==> src/rtl/cla_seq_arbiter_if.sv <==
// Request/grant/result bundle between the two datapath clients and the
// shared-CLA arbiter.
interface cla_seq_arbiter_if #(
  parameter int WIDTH = 16
);
  logic             req0;
  logic             req1;
  logic [WIDTH-1:0] a0;
  logic [WIDTH-1:0] b0;
  logic [WIDTH-1:0] a1;
  logic [WIDTH-1:0] b1;
  logic             sub0;
  logic             sub1;
  logic             gnt0;
  logic             gnt1;
  logic             busy;
  logic             done;
  logic             done_id;
  logic [WIDTH-1:0] result;
  logic             cout;
  logic             ovf;

  modport master (
    output req0, req1, a0, b0, a1, b1, sub0, sub1,
    input  gnt0, gnt1, busy, done, done_id, result, cout, ovf
  );

  modport slave (
    input  req0, req1, a0, b0, a1, b1, sub0, sub1,
    output gnt0, gnt1, busy, done, done_id, result, cout, ovf
  );
endinterface

==> src/rtl/cla_seq_arbiter.sv <==
// Round-robin arbiter that time-shares one 4-bit CLA cell to perform
// WIDTH-bit add/subtract, one nibble per cycle with a registered carry.
module cla4_cell (
  output logic [3:0] sum,
  output logic       c_out,
  input  logic [3:0] a,
  input  logic [3:0] b,
  input  logic       c_in
);
  logic [3:0] g;
  logic [3:0] p;
  logic [4:0] c;

  assign g    = a & b;
  assign p    = a ^ b;
  assign c[0] = c_in;
  assign c[1] = g[0] | (p[0] & c_in);
  assign c[2] = g[1] | (p[1] & g[0]) | (p[1] & p[0] & c_in);
  assign c[3] = g[2] | (p[2] & g[1]) | (p[2] & p[1] & g[0])
              | (p[2] & p[1] & p[0] & c_in);
  assign c[4] = g[3] | (p[3] & g[2]) | (p[3] & p[2] & g[1])
              | (p[3] & p[2] & p[1] & g[0]) | (p[3] & p[2] & p[1] & p[0] & c_in);
  assign sum   = p ^ c[3:0];
  assign c_out = c[4];
endmodule

module cla_seq_arbiter #(
  parameter int WIDTH = 16
) (
  input logic               clk,
  input logic               rst,
  cla_seq_arbiter_if.slave  bus
);
  localparam int NIB   = WIDTH / 4;
  localparam int IDX_W = (NIB > 1) ? $clog2(NIB) : 1;
  localparam int MSB   = WIDTH - 1;

  // state | meaning
  // IDLE  | waiting for a request; arbitrates and captures operands
  // CALC  | one nibble per cycle through the shared CLA cell
  // DONE  | result registers valid, done pulse high
  typedef enum logic [1:0] {IDLE, CALC, DONE} state_t;

  state_t           state, state_nx;
  logic [WIDTH-1:0] a_reg, b_reg, acc, acc_nx;
  logic             carry;
  logic [IDX_W-1:0] idx;
  logic             id;
  logic             last_gnt;
  logic             capture, winner, sub_w, last_nib;
  logic [IDX_W+1:0] base;
  logic [3:0]       nib_sum;
  logic             nib_cout;

  assign base     = {idx, 2'b00};
  assign last_nib = (idx == IDX_W'(NIB - 1));
  assign bus.busy = (state != IDLE);

  cla4_cell u_cell (
    .sum   (nib_sum),
    .c_out (nib_cout),
    .a     (a_reg[base +: 4]),
    .b     (b_reg[base +: 4]),
    .c_in  (carry)
  );

  always_comb begin
    state_nx = state;
    capture  = 1'b0;
    // Tie goes to whoever was not granted last.
    winner   = (bus.req0 & bus.req1) ? ~last_gnt : bus.req1;
    sub_w    = winner ? bus.sub1 : bus.sub0;
    acc_nx   = acc;
    acc_nx[base +: 4] = nib_sum;
    case (state)
      IDLE: begin
        if (bus.req0 | bus.req1) begin
          capture  = 1'b1;
          state_nx = CALC;
        end
      end
      CALC:    if (last_nib) state_nx = DONE;
      DONE:    state_nx = IDLE;
      default: state_nx = IDLE;
    endcase
  end

  always_ff @(posedge clk or posedge rst) begin
    if (rst) begin
      state       <= IDLE;
      a_reg       <= '0;
      b_reg       <= '0;
      acc         <= '0;
      carry       <= 1'b0;
      idx         <= '0;
      id          <= 1'b0;
      last_gnt    <= 1'b1;
      bus.gnt0    <= 1'b0;
      bus.gnt1    <= 1'b0;
      bus.done    <= 1'b0;
      bus.done_id <= 1'b0;
      bus.result  <= '0;
      bus.cout    <= 1'b0;
      bus.ovf     <= 1'b0;
    end else begin
      state    <= state_nx;
      bus.gnt0 <= capture & ~winner;
      bus.gnt1 <= capture & winner;
      bus.done <= 1'b0;
      if (capture) begin
        a_reg    <= winner ? bus.a1 : bus.a0;
        b_reg    <= (winner ? bus.b1 : bus.b0) ^ {WIDTH{sub_w}};
        carry    <= sub_w;
        idx      <= '0;
        id       <= winner;
        last_gnt <= winner;
      end else if (state == CALC) begin
        acc   <= acc_nx;
        carry <= nib_cout;
        idx   <= idx + 1'b1;
        // Results are loaded with the last nibble so done lands in DONE.
        if (last_nib) begin
          bus.done    <= 1'b1;
          bus.done_id <= id;
          bus.result  <= acc_nx;
          bus.cout    <= nib_cout;
          bus.ovf     <= (a_reg[MSB] == b_reg[MSB]) & (nib_sum[3] != a_reg[MSB]);
        end
      end
    end
  end
endmodule

==> src/flat_wrapper.sv <==
// flat-port wrapper written by rule: the top's interface ports become plain ports
module cla_seq_arbiter_flat 
#(
  parameter int WIDTH = 16
)
  (clk, rst, bus_req0, bus_req1, bus_a0, bus_b0, bus_a1, bus_b1, bus_sub0, bus_sub1, bus_gnt0, bus_gnt1, bus_busy, bus_done, bus_done_id, bus_result, bus_cout, bus_ovf);
  cla_seq_arbiter_if #(.WIDTH(WIDTH)) bus_i ();
  input logic clk;
  input logic rst;
  input wire logic [$bits(bus_i.req0)-1:0] bus_req0;
  input wire logic [$bits(bus_i.req1)-1:0] bus_req1;
  input wire logic [$bits(bus_i.a0)-1:0] bus_a0;
  input wire logic [$bits(bus_i.b0)-1:0] bus_b0;
  input wire logic [$bits(bus_i.a1)-1:0] bus_a1;
  input wire logic [$bits(bus_i.b1)-1:0] bus_b1;
  input wire logic [$bits(bus_i.sub0)-1:0] bus_sub0;
  input wire logic [$bits(bus_i.sub1)-1:0] bus_sub1;
  output wire logic [$bits(bus_i.gnt0)-1:0] bus_gnt0;
  output wire logic [$bits(bus_i.gnt1)-1:0] bus_gnt1;
  output wire logic [$bits(bus_i.busy)-1:0] bus_busy;
  output wire logic [$bits(bus_i.done)-1:0] bus_done;
  output wire logic [$bits(bus_i.done_id)-1:0] bus_done_id;
  output wire logic [$bits(bus_i.result)-1:0] bus_result;
  output wire logic [$bits(bus_i.cout)-1:0] bus_cout;
  output wire logic [$bits(bus_i.ovf)-1:0] bus_ovf;
  assign bus_i.req0 = bus_req0;
  assign bus_i.req1 = bus_req1;
  assign bus_i.a0 = bus_a0;
  assign bus_i.b0 = bus_b0;
  assign bus_i.a1 = bus_a1;
  assign bus_i.b1 = bus_b1;
  assign bus_i.sub0 = bus_sub0;
  assign bus_i.sub1 = bus_sub1;
  assign bus_gnt0 = bus_i.gnt0;
  assign bus_gnt1 = bus_i.gnt1;
  assign bus_busy = bus_i.busy;
  assign bus_done = bus_i.done;
  assign bus_done_id = bus_i.done_id;
  assign bus_result = bus_i.result;
  assign bus_cout = bus_i.cout;
  assign bus_ovf = bus_i.ovf;
  cla_seq_arbiter #(.WIDTH(WIDTH)) u_core (.clk(clk), .rst(rst), .bus(bus_i));
endmodule
==> config.mk <==
export PLATFORM = asap7
export DESIGN_NAME = cla_seq_arbiter_flat
export DESIGN_NICKNAME = d
export VERILOG_FILES = /design/src/rtl/cla_seq_arbiter_if.sv /design/src/rtl/cla_seq_arbiter.sv /design/src/flat_wrapper.sv
export SDC_FILE = /design/constraint.sdc
export NUM_CORES = 1
export LEC_CHECK = 0
export BUFFER_PORTS_ARGS = -buffer_cell BUFx4_ASAP7_75t_R
export CORE_MARGIN = 1.2
export CORE_UTILIZATION = 30
export CORNER = TC
export CTS_BUF_LIST = BUFx8_ASAP7_75t_R
export CTS_CLUSTER_DIAMETER = 8
export DETAILED_ROUTE_END_ITERATION = 16
export HOLD_SLACK_MARGIN = 3.0
export PLACE_DENSITY_LB_ADDON = 0.12
export REMOVE_ABC_BUFFERS = 1
export SYNTH_ARGS = -nofsm -noshare
export SYNTH_HDL_FRONTEND = slang
export SYNTH_SLANG_ARGS = --single-unit
==> constraint.sdc <==
# times in ps, capacitances in fF
create_clock -name clk -period 420 [get_ports clk]
set_input_delay 63 -clock clk [delete_from_list [all_inputs] [get_ports clk]]
set_output_delay 63 -clock clk [all_outputs]
set_load 2 [all_outputs]
==> results.md, run 1 <==
* Biggest area consumer among synthesized cells: DFFASRHQNx1
* Initial core utilization at 30.8%
* Syn avg cell area at 0.149 µm²
* Final wirelength at 1200 µm
* Post-cts resize count at 0
* Most numerous cell in the Yosys netlist: DFFASRHQNx1
* Leakage power at 51.7 nW
* Area contributors post-synth: DFFASRHQNx1 47%, NAND2x1 6.9%, OA21x2 6.7%, AND2x2 5.3%, AO222x2 4.7%
* Post-synthesis instance total at 399
* Final GP Congestion at 0.547
* First-pass GRT wire length at 1940 µm
* Critical Path Source Type: register
* Max cap viols at 0
* Switch share at 37.4%
* Core region area at 193 µm²
* CP Max Fanout at 31
* Crit path DAT at 430 ps
* Max-slew violation count at 0
* Post-DR wirelength/cell at 1.80 µm
* Status: finished, final reports clean
* DPL Wire Length at 938 µm
* Synth top cells by count: 73 x DFFASRHQNx1, 57 x INVx1, 47 x NAND2x1
* Standard-cell rows at 51
* Crit. End Element: register
* Port Buffers at 92
* Least-Margin Pin Slew at 136 ps
* Starting DRT DRC Count at 118
* Crit path max-delay cell type: DFFASRHQNx1
* Clock Latency Late Sink at 54 ps
* Max stage delay on crit path at 58 ps
* Fin util at 39.5%
* PnR Total Power at 1.38 mW
* Seq/Total Area, Yosys at 46.6%
* Period utilization at 91.1%
* Die area at 271 µm²
* Internal at 0.862 mW
* Synth warn at 1
* R2r setup slk at 37 ps
* Post-synth top flop: DFFASRHQNx1
* # clock sinks at 73
* Synth cell types at 31
* Initial DRT Pass Iterations at 4
* Clock skew at 3.11 ps
* Psw at 0.516 mW
* Vias in the first global route at 3888
* Die Y-Extent at 16.5 µm
* DR vias at 3917
* Worst R2R Path Depth at 11
* Crit path cell chain: BUFx6f -> NAND2x1 -> OA211x2 -> NOR2x1 -> INVx1 -> FAx1 -> AO32x1 -> AO31x2 -> XOR2x1 -> NOR2x1 -> AO221x1
* Overall routing resource usage at 5.64%
* Mapped Area at 59.3 µm²
* Endpoints failing setup at 0
* Kind of critical path: register to register
* Setup bufs post-CTS at 0
* Seq pwr share at 30.8%
* CTS clk-pin slew, worst paths at 15 ps
* Clock buffer depth at 2
* Crit-path most repeated cell: NOR2x1
* RSZ-0062 raised after global routing: false
* Ant diodes at 0
* Fraction of registers with async set/reset at 100%
* Synthesis-to-layout area growth at 28.2%
* R2R Path End: u_core.bus.ovf
* Layout cell share with drive strength beyond 1 at 45.0%
* Max VDD drop at 0.00466 V
* IO Pins at 93
* Required time worst endpoint at 467 ps
* Via/cell ratio at 5.87
* Comb pwr share at 57.9%
* Hold bufs inserted after CTS at 0
* DRC viols at 0
* TritonCTS Buffers at 9
* CTS root buffer: BUFx8
* Yosys top cell area share at 46.6%
* Fin nets at 633
* Slew headroom at 57.6%
* Launching point of the worst reg2reg path: u_core.idx[0]
* H-tree depth at 3
* Synth Register Bits at 73
* Period minus WS final at 383 ps
* TritonCTS clock tree: done
* Die Span X at 16.5 µm
* Antenna Nets Post-Route at 0
* Grt total ovfl at 0
* Worst hold path class: input pin to asynchronous set/reset pin
* Final hold vios at 0
* Fmax at 2610 MHz
* Pwr Density at 18100 nW/µm²
* Largest net degree at the start of global routing at 49
* Clock power frac at 11.3%
-- routing by layer --
layer | GRT usage (%) | part of all wire, % | up-vias | wire [µm]
M2 | 12.4 | 42 | 2138 | 501
M4 | 2.51 | 7.2 | 54 | 86
M7 | 0 | 0 | - | 0
M3 | 10.9 | 46 | 164 | 555
M6 | 0 | 0 | 0 | 0
M1 | - | - | 1561 | -
M5 | 1.90 | 4.8 | 0 | 57
-- cells by family (layout without fill, tap and decap cells) --
group	after synthesis	in the layout	synth area share, %
adder cells (fa/ha/maj)	5	5	1.35
XOR/XNOR	20	20	5.43
other	1	73	0.0737
AO/OA/AOI/OAI	111	111	23.0
flip-flops	73	73	46.6
buffers and inverters	82	176	7.47
AND/OR/NAND/NOR	107	107	16.0
-- layout by cell type (no fill, tap or decap), types with 4 or more instances in the layout --
cell type    Yosys  routed
AO21x1          27      27
OA21x2          39      39
BUFx8            0      10
OR3x1            6       6
NOR2x1           9       9
TIEHIx1          1      73
AND2x2          36      36
AO211x2          8       8
INVx2            1       4
OAI21x1          4       4
XOR2x2          14      14
BUFx4            0      92
NAND2x1         47      47
INVx1           57      58
BUFx3            4      10
AO222x2         16      16
XNOR2x2          5       5
OA211x2          9       9
DFFASRHQNx1     73      73
-- cell type report --
cell class / count / area (µm²)
fillers: 1002 / 117
flip-flops and latches: 73 / 27.7
multi-input cells: 243 / 27.2
repair buffers: 103 / 10.4
tie cells: 73 / 3.19
well taps: 102 / 2.97
inverters: 58 / 2.57
clock buffers: 10 / 1.75
clock inverters: 5 / 0.292
-- worst max-delay path by stage --
stage | slack, ps | startpoint | to
finish | 37 | u_core.idx[0] | u_core.bus.ovf
global route | 17 | u_core.idx[0] | u_core.bus.result[13]
CTS | 36 | u_core.idx[0] | u_core.bus.result[13]
detailed placement | 36 | u_core.idx[0] | u_core.bus.result[13]
global placement | 43 | u_core.idx[0] | u_core.bus.result[13]
floorplan | -9 | u_core.idx[0] | u_core.bus.ovf
-- through the flow --
stage	TNS [ps]	hold slack [ps]	cell area, µm²	cells	setup WS, ps
final	0	37.5	76.0	667	37.3
after global routing	0	39.7	76.0	667	17.0
after detailed placement	0	57.2	74.0	652	36.1
after global placement	0	57.7	74.0	652	42.8
after floorplan	-11.6	54.8	60.6	447	-8.54
after CTS	0	39.1	76.0	667	35.8
-- critical path: cells and delay by family, from the launching register on --
| family | cells | cell delay (ps) |
|---|---|---|
| XOR/XNOR | 1 | 35 |
| adder cells (fa/ha/maj) | 1 | 45 |
| buffers and inverters | 2 | 51 |
| flip-flops | 1 | 58 |
| AND/OR/NAND/NOR | 3 | 47 |
| AO/OA/AOI/OAI | 4 | 134 |
-- power groups by stage --
stage                     combinational, mW  sequential (mW)  clock, mW
after global routing                  0.846            0.432      0.165
after floorplan                       0.641            0.436          0
after detailed placement              0.808            0.431          0
after CTS                             0.810            0.427      0.158
after global placement                0.804            0.432          0
final                                 0.797            0.425      0.156
Power figures use the tool's default switching activity.
==> run 2: changes to the inputs <==
- CORE_UTILIZATION: 30 -> 57
- clock period: 420 -> 395 ps (I/O delays scaled with it)
==> run 2 against run 1 <==
  * Sequential power is 6.8% higher
  * Final cell count is 4.0% lower
  * Wire length is 11% lower
  * Worst setup slack worse by 24 ps
  * Critical path depth stayed put
  * First-iteration DRC count is 14% higher
  * Register-to-register slack worse by 24 ps
  * Core utilization is 35 points higher
  * Clock skew hardly changed
  * Total power is 7.9% higher
  * Combinational power is 8.3% higher
==> results.md, run 2 (same netlist as run 1, synthesis figures left out) <==
* Status: finished, final reports clean
* Post-DR wirelength/cell at 1.68 µm (-6.9%)
* Clock Latency Late Sink at 54 ps (about the same)
* CTS clk-pin slew, worst paths at 17 ps (+2 ps)
* DRC viols at 0 (unchanged)
* Required time worst endpoint at 442 ps (-25 ps)
* Final wirelength at 1070 µm (-11%)
* Internal at 0.925 mW (+7.3%)
* Final hold vios at 0 (unchanged)
* Antenna Nets Post-Route at 0 (unchanged)
* Hold bufs inserted after CTS at 0 (unchanged)
* Fin util at 74.4% (+35 points)
* Max-slew violation count at 0 (unchanged)
* TritonCTS clock tree: done
* First-pass GRT wire length at 1790 µm (-7.7%)
* IO Pins at 93 (unchanged)
* TritonCTS Buffers at 9 (unchanged)
* Post-cts resize count at 0 (unchanged)
* Crit path DAT at 429 ps (about the same)
* Psw at 0.561 mW (+8.9%)
* Clock power frac at 11.4% (about the same)
* DPL Wire Length at 851 µm (-9.3%)
* Worst hold path class: input pin to register
* Max cap viols at 0 (unchanged)
* Core region area at 101 µm² (-47%)
* Period utilization at 96.6% (+5.5 points)
* Synthesis-to-layout area growth at 27.2%
* Period minus WS final at 382 ps (-1.11 ps)
* Fmax at 2620 MHz (+0.29%)
* Most frequent cells in the layout: 92 x BUFx4, 73 x DFFASRHQNx1, 73 x TIEHIx1
* Clock buffer depth at 2 (unchanged)
* Standard-cell rows at 37 (-27%)
* Layout cell share with drive strength beyond 1 at 45.4% (+0.45 points)
* H-tree depth at 3 (unchanged)
* # clock sinks at 73 (unchanged)
* Least-Margin Pin Slew at 179 ps (+43.4 ps)
* DR vias at 3940 (+0.59%)
* Ant diodes at 0 (unchanged)
* Starting DRT DRC Count at 134 (+14%)
* Overall routing resource usage at 8.45% (+2.8 points)
* Slew headroom at 44.0% (-14 points)
* RSZ-0062 raised after global routing: false
* Leakage power at 52.2 nW (+0.88%)
* Fillers at 512 (-49%)
* Max VDD drop at 0.00839 V (+80%)
* Fin nets at 633 (unchanged)
* Comb pwr share at 58.1% (+0.2 points)
* Largest net degree at the start of global routing at 39 (-20%)
* PnR Total Power at 1.49 mW (+7.9%)
* Fin area at 75.5 µm² (-0.73%)
* DP Area at 73.4 µm² (-0.87%)
* Initial DRT Pass Iterations at 4 (unchanged)
* Setup bufs post-CTS at 0 (unchanged)
* Most common cell after layout, fill and taps aside: BUFx4
* Initial core utilization at 58.5% (+28 points)
* Vias in the first global route at 3914 (+0.67%)
* Pwr Density at 19700 nW/µm² (+8.7%)
* Port Buffers at 92 (unchanged)
* Critical Path Source Type: register
* Grt total ovfl at 0 (unchanged)
* CTS root buffer: BUFx8
* Final GP Congestion at 0.585 (+7.0%)
* Switch share at 37.8% (+0.34 points)
* Seq pwr share at 30.6% (-0.2 points)
* Clock skew at 3.14 ps (+0.0381 ps)
* Die area at 159 µm² (-41%)
* Endpoints failing setup at 0 (unchanged)
* Crit. End Element: register
* WHS at 38.0 ps (+0.417 ps)
* CP Max Fanout at 31 (unchanged)
* Via/cell ratio at 6.16 (+4.8%)
* Die Y-Extent at 12.6 µm (-23%)
* Kind of critical path: register to register
* Die Span X at 12.6 µm (-23%)
-- run 2: worst max-delay path, stage by stage (launching register included) --
cell and delay [ps]:
DFFASRHQNx1 59, BUFx10 34, NAND2x1 12, OA211x2 37
NOR2x1 16, INVx1 17, FAx1 45, AO32x1 41
AO31x2 25, XOR2x1 35, NOR2x1 18, AO221x1 32
-- run 2: worst paths after layout --
| path | startpoint | to | slack, ps | depth (start not counted) |
|---|---|---|---|---|
| max in group asynchronous | rst | u_core.b_reg[1] | 242 | 3 |
| min reg2reg | u_core.bus.result[14] | u_core.bus.result[14] | 57 | 1 |
| max reg2reg | u_core.idx[0] | u_core.bus.ovf | 13 | 11 |
| min | bus_a1[14] | u_core.a_reg[14] | 38 | 2 |
| max | u_core.idx[0] | u_core.bus.ovf | 13 | 11 |
| min in group asynchronous | rst | u_core.bus.result[3] | 47 | 2 |
-- run 2: final cells by class --
cell class | count | area [µm²] | area share [%]
clock buffer | 9 | 1.57 | 2.09
clock inverter | 7 | 0.554 | 0.734
inverter | 58 | 2.57 | 3.40
multi-input combinational | 243 | 27.2 | 36.0
sequential | 73 | 27.7 | 36.7
tap | 74 | 2.16 | 2.86
tie | 73 | 3.19 | 4.23
timing repair buffer | 103 | 10.6 | 14.0
-- run 2: per-layer routing --
layer / vias up / GRT usage [%] / wire length, µm
M1: 1562 / - / -
M2: 2097 / 17.5 / 373
M3: 223 / 16.9 / 533
M4: 58 / 3.12 / 96
M5: 0 / 4.07 / 68
M6: 0 / 0 / 0
M7: - / 0 / 0
-- run 2: power groups by stage --
stage	Clock (mW)	Sequential [mW]	Combinational, mW
2_1_floorplan	0	0.464	0.682
3_3_place_gp	0	0.458	0.853
3_5_place_dp	0	0.459	0.864
4_1_cts	0.170	0.455	0.866
5_1_grt	0.177	0.460	0.905
6_report	0.169	0.454	0.863
-- run 2: through the flow --
stage	setup TNS [ps]	std cells	setup slack [ps]
final	0	640	13.4
after global routing	0	640	5.02
after CTS	0	640	18.1
after detailed placement	0	624	21.3
after global placement	0	624	26.2
after floorplan	-211	447	-33.5
==> run 3: changes to the inputs <==
- ABC_AREA: not set -> 0
- REMOVE_ABC_BUFFERS: 1 -> not set
- clock period: 395 -> 375 ps (I/O delays scaled with it)
==> run 3 against run 2 <==
  * Sequential share of layout area down 0.25 points
  * Worst setup slack worse by 2.9 ps
  * Total power up 8.1%
  * Combinational power up 8.9%
  * Worst hold slack worse by 25 ps
  * Cell area up 0.70%
  * Clock-buffer cell count up 2
  * Flip-flop and latch count unchanged
  * Core utilization up 0.52 points
  * Clock power up 11%
  * Die area unchanged
  * Critical path type unchanged
  * Largest cell class unchanged
  * Largest power group unchanged
==> results.md, run 3 (same netlist as run 1, synthesis figures left out) <==
* Status: finished, final reports clean
* Overall routing resource usage at 8.74% (+0.29 points)
* Period utilization at 97.2% (+0.58 points)
* Fin nets at 637 (+0.63%)
* DP Area at 73.5 µm² (+0.18%)
* DR vias at 4093 (+3.9%)
* # clock sinks at 73 (unchanged)
* Period minus WS final at 364 ps (-17.1 ps)
* Kind of critical path: register to register
* Worst R2R Path Depth at 11 (unchanged)
* Max VDD drop at 0.00927 V (+10%)
* R2r setup slk at 11 ps (-3 ps)
* M3 WL at 551 µm (+3.4%)
* Initial DRT Pass Iterations at 4 (unchanged)
* Ant diodes at 0 (unchanged)
* Post-DR wirelength/cell at 1.75 µm (+4.3%)
* Antenna Nets Post-Route at 0 (unchanged)
* Clock skew at 2.82 ps (-0.321 ps)
* CTS clk-pin slew, worst paths at 15 ps (-2 ps)
* Crit. End Element: register
* Most common cell after layout, fill and taps aside: BUFx4
* Core region area at 101 µm² (unchanged)
* Worst hold path class: input pin to asynchronous set/reset pin
* Final setup TNS at 0 ps (unchanged)
* Initial core utilization at 58.5% (unchanged)
* Final GP Congestion at 0.598 (+2.2%)
* Critical Path Source Type: register
* Fmax at 2740 MHz (+4.7%)
* Final wirelength at 1130 µm (+4.9%)
* Crit path from: u_core.idx[0]
* IO Pins at 93 (unchanged)
* Most frequent cells in the layout: 93 x BUFx4, 73 x DFFASRHQNx1, 73 x TIEHIx1
* Setup crit end: u_core.bus.ovf
* H-tree depth at 3 (unchanged)
* Launching point of the worst reg2reg path: u_core.idx[0]
* TritonCTS clock tree: done
* First-pass GRT wire length at 1850 µm (+3.4%)
* Synthesis-to-layout area growth at 28.1%
* Max cap viols at 0 (unchanged)
* CTS root buffer: BUFx8
* Clock buffer depth at 2 (unchanged)
* Final hold vios at 0 (unchanged)
* Largest net degree at the start of global routing at 41 (+5.1%)
* Psw at 0.599 mW (+6.8%)
* Switch share at 37.3% (-0.46 points)
* WL M2 at 376 µm (+0.80%)
* Clock power frac at 11.7% (+0.3 points)
* Internal at 1.01 mW (+8.9%)
* Endpoints failing setup at 0 (unchanged)
* Least-Margin Pin Slew at 125 ps (-54.1 ps)
* Clock Latency Late Sink at 53 ps (about the same)
* Max-slew violation count at 0 (unchanged)
* R2R Path End: u_core.bus.ovf
* Grt total ovfl at 0 (unchanged)
* DPL Wire Length at 878 µm (+3.2%)
* Crit path DAT at 411 ps (-17 ps)
* Comb pwr share at 58.5% (+0.4 points)
* Standard-cell rows at 37 (unchanged)
* Die Span X at 12.6 µm (unchanged)
* CP Max Fanout at 14 (-55%)
* Slew headroom at 60.9% (+17 points)
* Pwr Density at 21100 nW/µm² (+7.4%)
* Leakage power at 52.8 nW (+1.2%)
* Required time worst endpoint at 422 ps (-20 ps)
* Layout cell share with drive strength beyond 1 at 46.0% (+0.56 points)
* TritonCTS Buffers at 9 (unchanged)
* Fin area at 76.0 µm² (+0.70%)
* DRC viols at 0 (unchanged)
* Die area at 159 µm² (unchanged)
* Vias in the first global route at 4046 (+3.4%)
* Starting DRT DRC Count at 120 (-10%)
* DR WL M4 at 119 µm (+24%)
* Die Y-Extent at 12.6 µm (unchanged)
* Port Buffers at 92 (unchanged)
* Seq pwr share at 29.9% (-0.7 points)
* Via/cell ratio at 6.36 (+3.2%)
[run 3: repair_timing]
item / CTS / global route
endpoints found under the hold margin: 0 / 0
gates resized for setup: 0 / 1
hold buffers: 0 / 0
setup buffers: 0 / 1
endpoints found under the setup margin: 0 / 1
[run 3: area by class of cell]
cell class	count	area, µm²
well taps	74	2.16
tie cells	73	3.19
flip-flops and latches	73	27.7
multi-input cells	243	27.2
inverters	58	2.58
clock buffers	11	1.92
clock inverters	5	0.350
repair buffers	107	10.9
fillers	525	25.4
[run 3: power by group through the flow]
stage | sequential (mW) | clock, mW | combinational [mW]
after detailed placement | 0.485 | 0 | 0.931
after CTS | 0.480 | 0.189 | 0.933
after floorplan | 0.473 | 0 | 0.765
after global routing | 0.486 | 0.196 | 0.984
after global placement | 0.483 | 0 | 0.915
final | 0.480 | 0.188 | 0.940
[run 3: critical path: stages, from the launching register on]
cell         delay, ps
DFFASRHQNx1         68
BUFx10              34
NAND2x1             10
OA211x2             36
NOR2x1              17
INVx1               14
FAx1                32
AO32x1              35
AO31x2              24
XOR2x1              34
NOR2x1              18
AO221x1             32
[run 3: metal layers]
metal	track usage [%]	share of wire, %	up-vias
M1	-	-	1569
M2	18.1	33	2166
M3	17.2	49	281
M4	2.95	11	73
M5	4.93	6.8	4
M6	0	0.089	0
M7	0	0	-
[run 3: metrics by stage]
stage | hold WS (ps) | util [%] | instances | worst slack [ps] | power [mW]
2_1_floorplan | 54.8 | - | 471 | 0.595 | 1.24
3_3_place_gp | 57.2 | 72.5 | 626 | 22.5 | 1.40
3_5_place_dp | 58.8 | 72.5 | 626 | 14.6 | 1.42
4_1_cts | 12.4 | 74.7 | 642 | 12.9 | 1.60
5_1_grt | 11.7 | 74.9 | 644 | -0.629 | 1.67
6_report | 13.1 | 74.9 | 644 | 10.6 | 1.61
[run 3: how the worst min path moves through the flow]
stage                                      from                    end  slack [ps]
after floorplan           u_core.bus.result[14]  u_core.bus.result[14]          55
after global placement    u_core.bus.result[14]  u_core.bus.result[14]          57
after detailed placement  u_core.bus.result[14]  u_core.bus.result[14]          59
after CTS                                   rst        u_core.bus.done          12
after global routing                        rst        u_core.bus.done          12
final                                       rst        u_core.bus.done          13
